## src/rtl/vram_arbiter.sv

```systemverilog
// VRAM arbiter: display reads have strict priority; writer FIFO drains
// into free cycles. Optional macro: VRAM_ARB_BLANK_WRITE_EN.
//
// Ports: clk, reset (async, active-low)
//   display : disp_req, disp_addr -> disp_data, disp_valid
//   writer  : wr_valid, wr_addr, wr_data -> wr_ready
//   memory  : mem_addr, mem_wdata, mem_we <- mem_rdata
//   status  : fifo_count, starve ; blank_b used only with the macro
module vram_arbiter #(
  parameter int AW         = 16,
  parameter int DW         = 12,
  parameter int DEPTH      = 4,
  parameter int STARVE_MAX = 1024
) (
  input  logic                       clk,
  input  logic                       reset,
  input  logic                       disp_req,
  input  logic [AW-1:0]              disp_addr,
  output logic [DW-1:0]              disp_data,
  output logic                       disp_valid,
  input  logic                       wr_valid,
  output logic                       wr_ready,
  input  logic [AW-1:0]              wr_addr,
  input  logic [DW-1:0]              wr_data,
  input  logic                       blank_b,
  output logic [AW-1:0]              mem_addr,
  output logic [DW-1:0]              mem_wdata,
  output logic                       mem_we,
  input  logic [DW-1:0]              mem_rdata,
  output logic [$clog2(DEPTH):0]     fifo_count,
  output logic                       starve
);

  localparam int PW = $clog2(DEPTH);
  localparam int CW = PW + 1;
  localparam int SW = $clog2(STARVE_MAX + 1);
  localparam logic [SW-1:0] SMAX = SW'(STARVE_MAX);
  localparam logic [CW-1:0] FULL = CW'(DEPTH);

  typedef enum logic [1:0] {
    G_IDLE,
    G_DISP,
    G_WRITE
  } gnt_t;

  logic [AW-1:0] addr_q [DEPTH];
  logic [DW-1:0] data_q [DEPTH];
  logic [PW-1:0] rd_ptr, wr_ptr;
  logic [CW-1:0] count;
  logic [SW-1:0] scnt;
  logic          pop_ok, frz;
  logic          push, pop;
  gnt_t          gnt;

`ifdef VRAM_ARB_BLANK_WRITE_EN
  // Writes land only during blanking so a visible line never tears.
  assign pop_ok = ~blank_b;
  assign frz    = blank_b;
`else
  assign pop_ok = 1'b1;
  assign frz    = 1'b0;
`endif

  always_comb begin
    gnt = G_IDLE;
    if (disp_req)
      gnt = G_DISP;
    else if (count != '0 && pop_ok)
      gnt = G_WRITE;
  end

  assign pop      = (gnt == G_WRITE);
  assign wr_ready = (count < FULL);
  assign push     = wr_valid & wr_ready;

  always_comb begin
    mem_we    = 1'b0;
    mem_addr  = disp_addr;
    mem_wdata = data_q[rd_ptr];
    unique case (1'b1)
      (gnt == G_WRITE): begin
        mem_we   = 1'b1;
        mem_addr = addr_q[rd_ptr];
      end
      (gnt == G_DISP):  mem_addr = disp_addr;
      default:          mem_addr = disp_addr;
    endcase
    // While held in reset the bus shows the (cleared) FIFO head.
    if (!reset)
      mem_addr = addr_q[rd_ptr];
  end

  always_ff @(posedge clk or negedge reset) begin
    if (!reset) begin
      rd_ptr <= '0;
      wr_ptr <= '0;
      count  <= '0;
      for (int i = 0; i < DEPTH; i++) begin
        addr_q[i] <= '0;
        data_q[i] <= '0;
      end
    end else begin
      if (push) begin
        addr_q[wr_ptr] <= wr_addr;
        data_q[wr_ptr] <= wr_data;
        wr_ptr         <= wr_ptr + 1'b1;
      end
      if (pop)
        rd_ptr <= rd_ptr + 1'b1;
      count <= count + CW'(push) - CW'(pop);
    end
  end

  always_ff @(posedge clk or negedge reset) begin
    if (!reset) begin
      scnt   <= '0;
      starve <= 1'b0;
    end else if (count == '0 || pop) begin
      scnt <= '0;
    end else if (!frz && scnt != SMAX) begin
      scnt <= scnt + 1'b1;
      if (scnt + 1'b1 == SMAX)
        starve <= 1'b1;
    end
  end

  always_ff @(posedge clk or negedge reset) begin
    if (!reset)
      disp_valid <= 1'b0;
    else
      disp_valid <= disp_req;
  end

  assign disp_data  = mem_rdata;
  assign fifo_count = count;

endmodule

```

## config.mk

```make
export PLATFORM = asap7
export DESIGN_NAME = vram_arbiter
export DESIGN_NICKNAME = d
export VERILOG_FILES = /design/src/rtl/vram_arbiter.sv
export SDC_FILE = /design/constraint.sdc
export NUM_CORES = 1
export LEC_CHECK = 0
export CAP_MARGIN = 20
export CELL_PAD_IN_SITES_DETAIL_PLACEMENT = 1
export CELL_PAD_IN_SITES_GLOBAL_PLACEMENT = 2
export CORE_MARGIN = 1.5
export CORE_UTILIZATION = 38
export CORNER = BC
export DETAILED_ROUTE_END_ITERATION = 12
export DONT_BUFFER_PORTS = 1
export PLACE_DENSITY_LB_ADDON = 0.1
export SYNTH_ARGS = -nofsm -noshare
export SYNTH_HDL_FRONTEND = slang
export SYNTH_SLANG_ARGS = --single-unit
```

## constraint.sdc

```tcl
# times in ps, capacitances in fF
create_clock -name clk -period 177 [get_ports clk]
set_input_delay 35.4 -clock clk [delete_from_list [all_inputs] [get_ports clk]]
set_output_delay 35.4 -clock clk [all_outputs]
set_load 1 [all_outputs]
```

==> results of run 1 <==
==> layer usage <==
layer,vias up,track usage (%),part of all wire (%)
M6,0,0.0168,0
M4,91,2.00,7.4
M3,381,16.2,51
M2,4229,17.6,39
M5,2,2.31,3.1
M1,2670,-,-
M7,-,0,0
==> logic make-up after synthesis <==
kind of cell,Yosys count,synth area share [%]
compound gates,203,19.9
xor+xnor,7,1.14
fa+ha+maj,2,0.340
buf+inv,124,7.40
flops,132,50.7
other cells,1,0.0443
simple gates,228,20.6
==> worst reg2reg max path, stage by stage (launching register included) <==
cell	delay [ps]
DFFASRHQNx1	46
BUFx3	21
BUFx6f	15
AND4x2	44
BUFx6f	25
AND2x4	17
AO21x1	10
==> timing repair <==
item / in CTS / in global routing
hold buffers: 70 / 5
setup endpoints to repair: 44 / 140
pin swaps: 13 / 57
setup buffers: 2 / 19
endpoints found under the hold margin: 258 / 8
cloned: 6 / 19
==> placed cells by master (no fill, tap or decap), types with 3 or more instances in the layout <==
| master | Yosys | layout |
|---|---|---|
| AND4x2 | 0 | 4 |
| AO21x1 | 134 | 134 |
| NAND2x1 | 54 | 52 |
| XNOR2x2 | 3 | 3 |
| BUFx6f | 0 | 41 |
| AND3x1 | 10 | 9 |
| TIEHIx1 | 1 | 132 |
| BUFx2 | 41 | 78 |
| INVx1 | 68 | 63 |
| OR3x1 | 21 | 19 |
| INVx4 | 0 | 4 |
| DFFASRHQNx1 | 132 | 132 |
| OAI21x1 | 3 | 3 |
| XOR2x2 | 4 | 4 |
| OA21x2 | 19 | 19 |
| OA211x2 | 44 | 44 |
| BUFx12f | 0 | 19 |
| BUFx10 | 0 | 16 |
| AND2x4 | 0 | 34 |
| AND2x2 | 47 | 13 |
| INVx3 | 0 | 7 |
| INVx5 | 0 | 3 |
| BUFx3 | 14 | 29 |
| NOR2x1 | 81 | 38 |
| NOR2x2 | 0 | 43 |
==> through the flow <==
step | util, % | setup TNS (ps) | setup slack [ps]
after floorplan | - | -121 | -10.4
after global placement | 42.6 | -136 | -8.67
after detailed placement | 42.6 | -182 | -10.1
after CTS | 47.4 | -2264 | -75.8
after global routing | 51.8 | -3447 | -83.2
final | 51.8 | -2800 | -76.6
==> report_power, final <==
group | leakage (nW) | switching [mW] | internal [mW] | total [mW]
Sequential | 15.0 | 0.404 | 1.81 | 2.21
Combinational | 56.5 | 1.53 | 1.98 | 3.51
Clock | 4.36 | 0.500 | 0.646 | 1.15
Total | 75.9 | 2.43 | 4.43 | 6.87
==> sequential cells by signal, indices dropped and copies added, names as in the netlist <==
signal / count
fifo_count: 3
addr_q: 64
starve: 1
wr_ptr: 2
data_q: 48
scnt: 11
rd_ptr: 2
disp_valid: 1
==> cell type report <==
class,instances,share of cell area [%]
clock inverters,11,0.702
repair buffers,168,14.6
inverters,68,2.34
flip-flops and latches,132,37.7
well taps,118,2.59
clock buffers,21,2.95
tie cells,132,4.35
multi-input cells,440,34.8
==> cells in the mapped netlist <==
master,number
OA21x2,19
AO21x1,134
OA211x2,44
OR4x1,1
FAx1,1
OR2x2,2
INVx1,68
TIEHIx1,1
NAND3x1,1
BUFx2,41
XNOR2x2,3
AO31x2,1
OR5x1,1
OR4x2,2
BUFx4f,1
AND4x1,5
NAND2x1,54
BUFx3,14
OR3x1,21
AND2x2,47
XOR2x2,4
AOI21x1,2
DFFASRHQNx1,132
NOR2x1,81
AND5x1,1
OR3x4,1
OAI21x1,3
MAJx2,1
AND3x1,10
OR2x4,1
==> final timing paths <==
path	endpoint	slack, ps	startpoint
worst max-delay path	mem_addr[4]	-77	rd_ptr[0]$_DFFE_PN0P_
worst min-delay path	addr_q[39]$_DFFE_PN0P_	-15	reset
worst max register to register	addr_q[46]$_DFFE_PN0P_	-16	fifo_count[2]$_DFF_PN0_
worst min register to register	starve$_DFFE_PN0P_	39	starve$_DFFE_PN0P_
max in group asynchronous	data_q[15]$_DFFE_PN0P_	111	reset
min in group clk	data_q[33]$_DFFE_PN0P_	1	wr_data[9]
==> impl_metrics.tcl, run 1 <==
set metrics [dict create \
    cp_max_fo 8 \
    rsz0062_at_grt "true" \
    initial_core_util_pct 38.5 \
    holdCritPathClass "input port to async pin" \
    syn_avg_cell_area_um2 0.142 \
    viasPerCell 6.76 \
    critPathSlowestCell "DFFASRHQNx1" \
    cts_buffers 17 \
    yosys-top-cells-area "DFFASRHQNx1 (51%), AO21x1 (12%), NOR2x1 (7.2%), OA211x2 (5.2%), NAND2x1 (4.8%)" \
    wl_m2_mm 1.01 \
    dieWidth_um 19.1 \
    gp_congestion 0.533 \
    grt_pass1_wl_mm 3.64 \
    wl_m4_um 194 \
    layout.nets 1021 \
    stdcell_count 1090 \
    synth_area_um2 98.8 \
    tightest_slew_ps 231 \
    clock_latency_ps 63 \
    cts_tree "done" \
    coreArea_um2 256 \
    areaGrowthSynthToFinish_pct 34.5 \
    clock_sinks 132 \
    clk_pin_slew_ps 12 \
    die_area_um2 366 \
    grt.overflow.total 0 \
    stdcell_area_um2 133 \
    ys_seq_area_share_pct 50.7 \
    route.m3.wl_mm 1.33 \
    cp_slowest_stage_delay_ps 48 \
    drc 0 \
    finalHoldViolations 5 \
    arrival_ps 218 \
    cap_violations 0 \
    ys_types 30 \
    whs_ps -14.8 \
    fin_crit_ps 254 \
    postSynthCellCount 697 \
    slew_headroom_pct 28.0 \
    drtPass1Iterations 4 \
    vias 7373 \
    ff_latch_area_um2 50.0 \
    insertedDiodeCount 0 \
    reg2reg_depth 6 \
    power_density_nw_per_um2 51700 \
    grt_max_degree 133 \
    fmax_mhz 3940 \
    place_inst 940 \
    io_buffers 0 \
    run_status "complete, but fails checks" \
    setup_violations 138 \
    critPathCaptureType "primary output" \
    drive_above_1_share_pct 39.4 \
    grt_pass1_vias 6970 \
    nFillCells 1688 \
    cp.buffers_inverters 2 \
    cp_top_family "flip-flops" \
    gr-usage-all-layers_pct 7.83 \
    pin_count 108 \
    crit_cells 6 \
    ys_ff_latch 132 \
    clock_path_buffers 2 \
    dieHeight_um 19.1 \
    ir_worst_vdd_v 0.0139 \
    drtIter0Drc 202 \
    slew_violations 0 \
    routed_wl_mm 2.62 \
    path_cells "BUFx6f, BUFx12f, NAND2x1, OA211x2, OR3x1, OA21x2" \
    postRouteAntennaNets 0 \
    fin_crit_sh_pct 143 \
    multi_input_area_um2 46.2 \
    fin_skew_ps 4.11 \
    routedWlPerCell_um 2.40 \
    cts-root-buf "BUFx4" \
    num_rows 59 \
    setup.worst_path.start_class "flop" \
    dp_hpwl_mm 1.51 \
    power_leakage_nw 75.9 \
    violations "negative hold slack, negative setup slack" \
    synth_top_area_share_pct 50.7 \
    htreeDepth 4 \
    setup_slack_ps -76.6 \
    critPathKind "flop to primary output" \
    worstPathRequired_ps 142 \
    place_area_um2 109 \
    synth-warning-count 1 \
    yosys.area.top_type "DFFASRHQNx1" \
    p_total_mw 6.87 \
]
(Power assumes the default switching activity.)
==> inputs of run 2 (changes only) <==
- ABC_CLOCK_PERIOD_IN_PS: default -> 177
- BUFFER_PORTS_ARGS: default -> -buffer_cell BUFx2_ASAP7_75t_R
- CORE_UTILIZATION: 38 -> 35
- DONT_BUFFER_PORTS: 1 -> default
==> run 2 against run 1 <==
Net effect:
- the run ends with negative setup slack unresolved
- critical path depth rose by 1
- first-iteration DRC count up 7.4%
- core utilization is 2.6 points lower
- power increased by 2.6%
- combinational power is 5% higher
- worst hold slack improved by 18 ps
- final cell count rose by 5.8%
- clock skew grew 0.55 ps
- flip-flop and latch count unchanged
- design area is 2.1% higher
- global-route usage fell by 0.27 points
- count of clock-buffer cells in the layout fell by 1
- critical path type unchanged
==> impl_metrics.tcl, run 2 (synthesis results as in run 1) <==
set metrics [dict create \
    timing.rr.start "fifo_count[2]$_DFF_PN0_" \
    gp_congestion 0.520 \
    grt_pass1_wl_mm 3.77 \
    run_status "complete, but fails checks" \
    rsz0062_at_grt "true" \
    finalSetupTns_ps -2987 \
    power_density_nw_per_um2 51900 \
    cts_tree "done" \
    holdCritPathClass "input port to flop" \
    clock_sinks 132 \
    fin_util_pct 49.2 \
    num_rows 61 \
    drtIter0Drc 217 \
    dp_hpwl_mm 1.56 \
    routedWlPerCell_um 2.21 \
    setup.worst_path.start_class "flop" \
    setup_violations 116 \
    drtPass1Iterations 3 \
    cts-root-buf "BUFx4" \
    largest-register "addr_q" \
    rr_endpoint "addr_q[41]$_DFFE_PN0P_" \
    nFillCells 1803 \
    finalHoldViolations 0 \
    fin_crit_ps 269 \
    largest_reg_flops 64 \
    critPathCaptureType "primary output" \
    grt_max_degree 73 \
    busiest_layer "M2" \
    cp-endpoint "mem_addr[9]" \
    layout.nets 1082 \
    setup_slack_ps -92.1 \
    coreArea_um2 276 \
    io_buffers 82 \
    reg2reg_depth 6 \
    cap_violations 0 \
    drive_above_1_share_pct 41.7 \
    gr-usage-m4_pct 2.54 \
    dieWidth_um 19.8 \
    use_m3_pct 15.5 \
    pin_count 108 \
    clock_latency_ps 62 \
    violations "negative setup slack" \
    grt.overflow.total 0 \
    die_area_um2 392 \
    clk_pin_slew_ps 11 \
    slew_headroom_pct 51.7 \
    slew_violations 0 \
    critPathKind "flop to primary output" \
    cp_max_fo 14 \
    ir_worst_vdd_v 0.0116 \
    arrival_ps 234 \
    htreeDepth 4 \
    drc 0 \
    cts_buffers 17 \
    insertedDiodeCount 0 \
    gr-usage-all-layers_pct 7.55 \
    worstPathRequired_ps 142 \
    initial_core_util_pct 35.8 \
    grt_use_m2_pct 17.0 \
    vias 7443 \
    crit_path_start "rd_ptr[0]$_DFFE_PN0P_" \
    grt_pass1_vias 7308 \
    r2r_slack_ps -12 \
    routed_wl_mm 2.55 \
    final_cell_mix "AO21x1 (134), DFFASRHQNx1 (132), TIEHIx1 (132), BUFx2 (118), INVx1 (63)" \
    fin_skew_ps 4.66 \
    viasPerCell 6.46 \
    clock_path_buffers 2 \
    areaGrowthSynthToFinish_pct 37.4 \
    dieHeight_um 19.8 \
    fin_crit_sh_pct 152 \
    postRouteAntennaNets 0 \
    layout_commonest_cell "AO21x1" \
    biggestRegsByFlops "addr_q (64), data_q (48), scnt (11)" \
    whs_ps 2.72 \
    tightest_slew_ps 155 \
    fmax_mhz 3720 \
    power_leakage_nw 76.5 \
    pre_cts_ws_ps -25.5 \
]
==> run 2: cell count changes in the layout (fill, tap and decap cells not counted), sizes merged <==
cell	delta
BUF	+60
INV	-1
==> run 2: where the power goes <==
group / internal, mW / leakage (nW) / total, mW / switching, mW
logic: 2.14 / 57.0 / 3.68 / 1.54
clock network: 0.682 / 4.56 / 1.17 / 0.492
registers: 1.81 / 15.0 / 2.19 / 0.384
==> run 2: final cells by class <==
class | count | area (um2) | area share (%)
Clock buffer | 20 | 4.07 | 3.00
Clock inverter | 10 | 0.889 | 0.656
Inverter | 68 | 3.08 | 2.27
Multi-Input combinational cell | 440 | 45.5 | 33.5
Sequential cell | 132 | 50.0 | 36.9
Tap cell | 122 | 3.56 | 2.62
Tie cell | 132 | 5.77 | 4.26
Timing Repair Buffer | 229 | 22.8 | 16.8
==> run 2: worst max-delay path, stage by stage (launching register included) <==
cell and delay [ps]:
DFFASRHQNx1 47, BUFx6f 20, BUFx6f 18, NAND2x1 6, OA211x2 27, OR3x1 21, OA21x2 13, BUFx3 13
==> run 2: worst min-delay path by stage <==
stage,startpoint,to,cells after the start
2_1_floorplan,reset,addr_q[0]$_DFFE_PN0P_,0
3_3_place_gp,starve$_DFFE_PN0P_,starve$_DFFE_PN0P_,1
3_5_place_dp,starve$_DFFE_PN0P_,starve$_DFFE_PN0P_,1
4_1_cts,wr_addr[11],addr_q[59]$_DFFE_PN0P_,3
5_1_grt,wr_addr[2],addr_q[18]$_DFFE_PN0P_,3
6_report,wr_addr[5],addr_q[53]$_DFFE_PN0P_,3
==> run 2: metal layers <==
layer	up-vias	wire [um]
M5	2	70
M3	306	1300
M7	-	0
M2	4268	1010
M1	2790	-
M6	0	3
M4	77	170
==> run 2: metrics by stage <==
step / total power, mW / cells / cell area [um2]
after CTS: 6.66 / 1121 / 127
final: 7.04 / 1153 / 136
after global placement: 5.24 / 1030 / 116
after detailed placement: 5.28 / 1030 / 116
after global routing: 7.30 / 1153 / 136
after floorplan: 4.58 / 828 / 105
==> run 2: repair_timing <==
action,CTS,global route
pin swaps,5,49
setup endpoints to repair,41,142
resized for setup,50,127
setup buffers,12,18
hold buffers,48,3
endpoints found under the hold margin,89,3
gates cloned,3,13
==> inputs of run 3 (changes only) <==
- ABC_AREA: default -> 1
- CORE_UTILIZATION: 35 -> 36
- GPL_TIMING_DRIVEN: default -> 0
==> run 3 against run 2 <==
Net effect:
- the run still ends with negative setup slack unresolved
- worst hold slack worse by 0.61 ps
- sequential power increased by 9.1%
- critical path depth is the same
- routed wire length increased by 8.9%
- flip-flop and latch count did not move
- maximum frequency is 1.7% higher
- sequential share of layout area fell by 1.8 points
- register-to-register slack worse by 8 ps
- clock power increased by 9%
- non-clock buffer count increased by 15
- combinational power rose by 13%
- largest power group unchanged
==> impl_metrics.tcl, run 3 <==
set metrics [dict create \
    dieWidth_um 19.7 \
    finalHoldViolations 0 \
    fin_crit_ps 265 \
    cp_max_fo 6 \
    power_leakage_nw 84.9 \
    grt.overflow.total 0 \
    vias 7529 \
    async_flop_share_pct 100 \
    largest-register "addr_q" \
    viasPerCell 6.60 \
    cp_slowest_stage_delay_ps 44 \
    clock_sinks 132 \
    yosys.area_share.simple_pct 18.4 \
    slew_headroom_pct 62.1 \
    initial_core_util_pct 36.6 \
    layout.nets 1070 \
    critPathCaptureType "primary output" \
    drc 0 \
    routedWlPerCell_um 2.43 \
    pin_count 108 \
    fmax_mhz 3780 \
    cts_buffers 17 \
    yosys.area_share.adder_pct 0.335 \
    critPathSlowestCell "DFFASRHQNx1" \
    drtIter0Drc 105 \
    fin_util_pct 52.1 \
    io_buffers 94 \
    fin_skew_ps 4.02 \
    areaGrowthSynthToFinish_pct 42.4 \
    clk_pin_slew_ps 12 \
    critPathKind "flop to primary output" \
    synth_comb_area_leader "compound AO/OA/AOI/OAI gates" \
    biggestRegsByFlops "addr_q (64), data_q (48), scnt (11)" \
    largest_reg_flops 64 \
    synth-compound-area-share_pct 23.4 \
    grt_pass1_vias 7434 \
    cts-root-buf "BUFx4" \
    synth_area_um2 100 \
    layout_commonest_cell "AO21x1" \
    dp_hpwl_mm 1.80 \
    setup_slack_ps -87.6 \
    setup.worst_path.start_class "flop" \
    num_rows 61 \
    setup_violations 141 \
    synth_xor_area_share_pct 0.960 \
    grt_pass1_wl_mm 4.17 \
    place_area_um2 117 \
    ys_types 27 \
    path_cells "AND2x2, AO21x2, AND2x4, BUFx12f, NAND2x2, OAI21x1, BUFx3" \
    synth-warning-count 1 \
    cap_violations 0 \
    postRouteAntennaNets 0 \
    tightest_slew_ps 121 \
    rsz0062_at_grt "true" \
    drive_above_1_share_pct 48.7 \
    clock_latency_ps 63 \
    cp_top_family "simple AND/OR/NAND/NOR gates" \
    p_total_mw 7.83 \
    die_area_um2 387 \
    yosysMostFrequentCell "AO21x1" \
    run_status "complete, but fails checks" \
    ys.flop_type "DFFASRHQNx1" \
    ir_worst_vdd_v 0.0178 \
    drtPass1Iterations 3 \
    ys_seq_area_share_pct 49.9 \
    final_cell_mix "AO21x1 (154), DFFASRHQNx1 (132), TIEHIx1 (132), BUFx2 (125), OA21x2 (73)" \
    worstPathRequired_ps 142 \
    insertedDiodeCount 0 \
    synth_top_area_share_pct 49.9 \
    syn_avg_cell_area_um2 0.149 \
    cts_tree "done" \
    ys_ff_latch 132 \
    slew_violations 0 \
    holdCritPathClass "input port to flop" \
    clock_path_buffers 2 \
    grt_max_degree 46 \
    stdcell_area_um2 143 \
    arrival_ps 229 \
    cp.buffers_inverters 2 \
    violations "negative setup slack" \
    gp_congestion 0.542 \
    fin_crit_sh_pct 149 \
    coreArea_um2 274 \
    synth.cells.most_frequent "AO21x1 (155), DFFASRHQNx1 (132), NAND2x1 (92), OA21x2 (73), NOR2x1 (63)" \
    gr-usage-all-layers_pct 8.59 \
    yosys-top-cells-area "DFFASRHQNx1 (50%), AO21x1 (14%), NAND2x1 (8.0%), OA21x2 (7.4%), NOR2x1 (5.5%)" \
    power_density_nw_per_um2 54800 \
    dieHeight_um 19.7 \
    htreeDepth 4 \
    postSynthCellCount 672 \
    yosys.area.top_type "DFFASRHQNx1" \
    routed_wl_mm 2.78 \
]
[run 3: worst paths after layout]
kind	from	to	slack, ps	cells past startpoint
min in group asynchronous	reset	addr_q[62]$_DFFE_PN0P_	2	2
worst max-delay path	fifo_count[2]$_DFF_PN0_	mem_addr[14]	-88	7
max in group asynchronous	reset	addr_q[15]$_DFFE_PN0P_	98	4
worst min register to register	starve$_DFFE_PN0P_	starve$_DFFE_PN0P_	38	1
worst min-delay path	wr_data[10]	data_q[10]$_DFFE_PN0P_	2	3
worst max register to register	fifo_count[2]$_DFF_PN0_	fifo_count[2]$_DFF_PN0_	-20	7
[run 3: power by group]
part / switching, mW / internal (mW)
registers: 0.532 / 1.86
logic: 1.68 / 2.48
clock network: 0.467 / 0.807
[run 3: cell type report]
cell class	count	area (um2)
Clock buffer	25	5.02
Timing Repair Buffer	187	18.8
Fill cell	1816	131
Buffer	57	8.31
Inverter	24	1.15
Tie cell	132	5.77
Sequential cell	132	50.0
Multi-Input combinational cell	457	49.7
Tap cell	122	3.56
Clock inverter	5	0.408
[run 3: worst register-to-register path, delay by kind of cell, from the launching register on]
kind	cells	stage delay, ps
buffers and inverters	1	20
AND/OR/NAND/NOR	2	39
AO/OA/AOI/OAI	1	21
adder cells (fa/ha/maj)	2	38
flip-flops	1	44
XOR/XNOR	1	23
[run 3: metrics by stage]
step | TNS (ps) | setup WS, ps | instances | hold WS (ps)
2_1_floorplan | -300 | -18.6 | 803 | 18.5
6_report | -3353 | -87.6 | 1141 | 2.11
3_5_place_dp | -1877 | -96.0 | 1021 | 38.2
4_1_cts | -2768 | -90.7 | 1119 | 0.290
3_3_place_gp | -7138 | -210 | 1019 | 37.2
5_1_grt | -4014 | -98.4 | 1141 | 0.173
[run 3: layer usage]
| layer | global-route usage (%) | wire (um) | vias to the layer above |
|---|---|---|---|
| M1 | - | - | 2754 |
| M2 | 19.4 | 1090 | 4355 |
| M3 | 18.3 | 1440 | 357 |
| M4 | 2.08 | 182 | 63 |
| M5 | 1.99 | 68 | 0 |
| M6 | 0 | 0 | 0 |
| M7 | 0 | 0 | - |
[run 3: kinds of logic after synthesis]
group	after synthesis
buffers and inverters	82
xor gates and xnor gates	6
DFF	132
adders and majority gates	2
AOI/OAI and AO/OA	249
and+or+nand+nor	200
other	1
[run 3: what timing repair did]
| action | 4_1_cts | 5_1_grt |
|---|---|---|
| gates cloned | 13 | 6 |
| setup buffers | 22 | 12 |
| pin swaps | 14 | 14 |
| endpoints found under the setup margin | 119 | 148 |
| hold buffers | 33 | 6 |
| endpoints found under the hold margin | 145 | 12 |
| resized for setup | 166 | 94 |
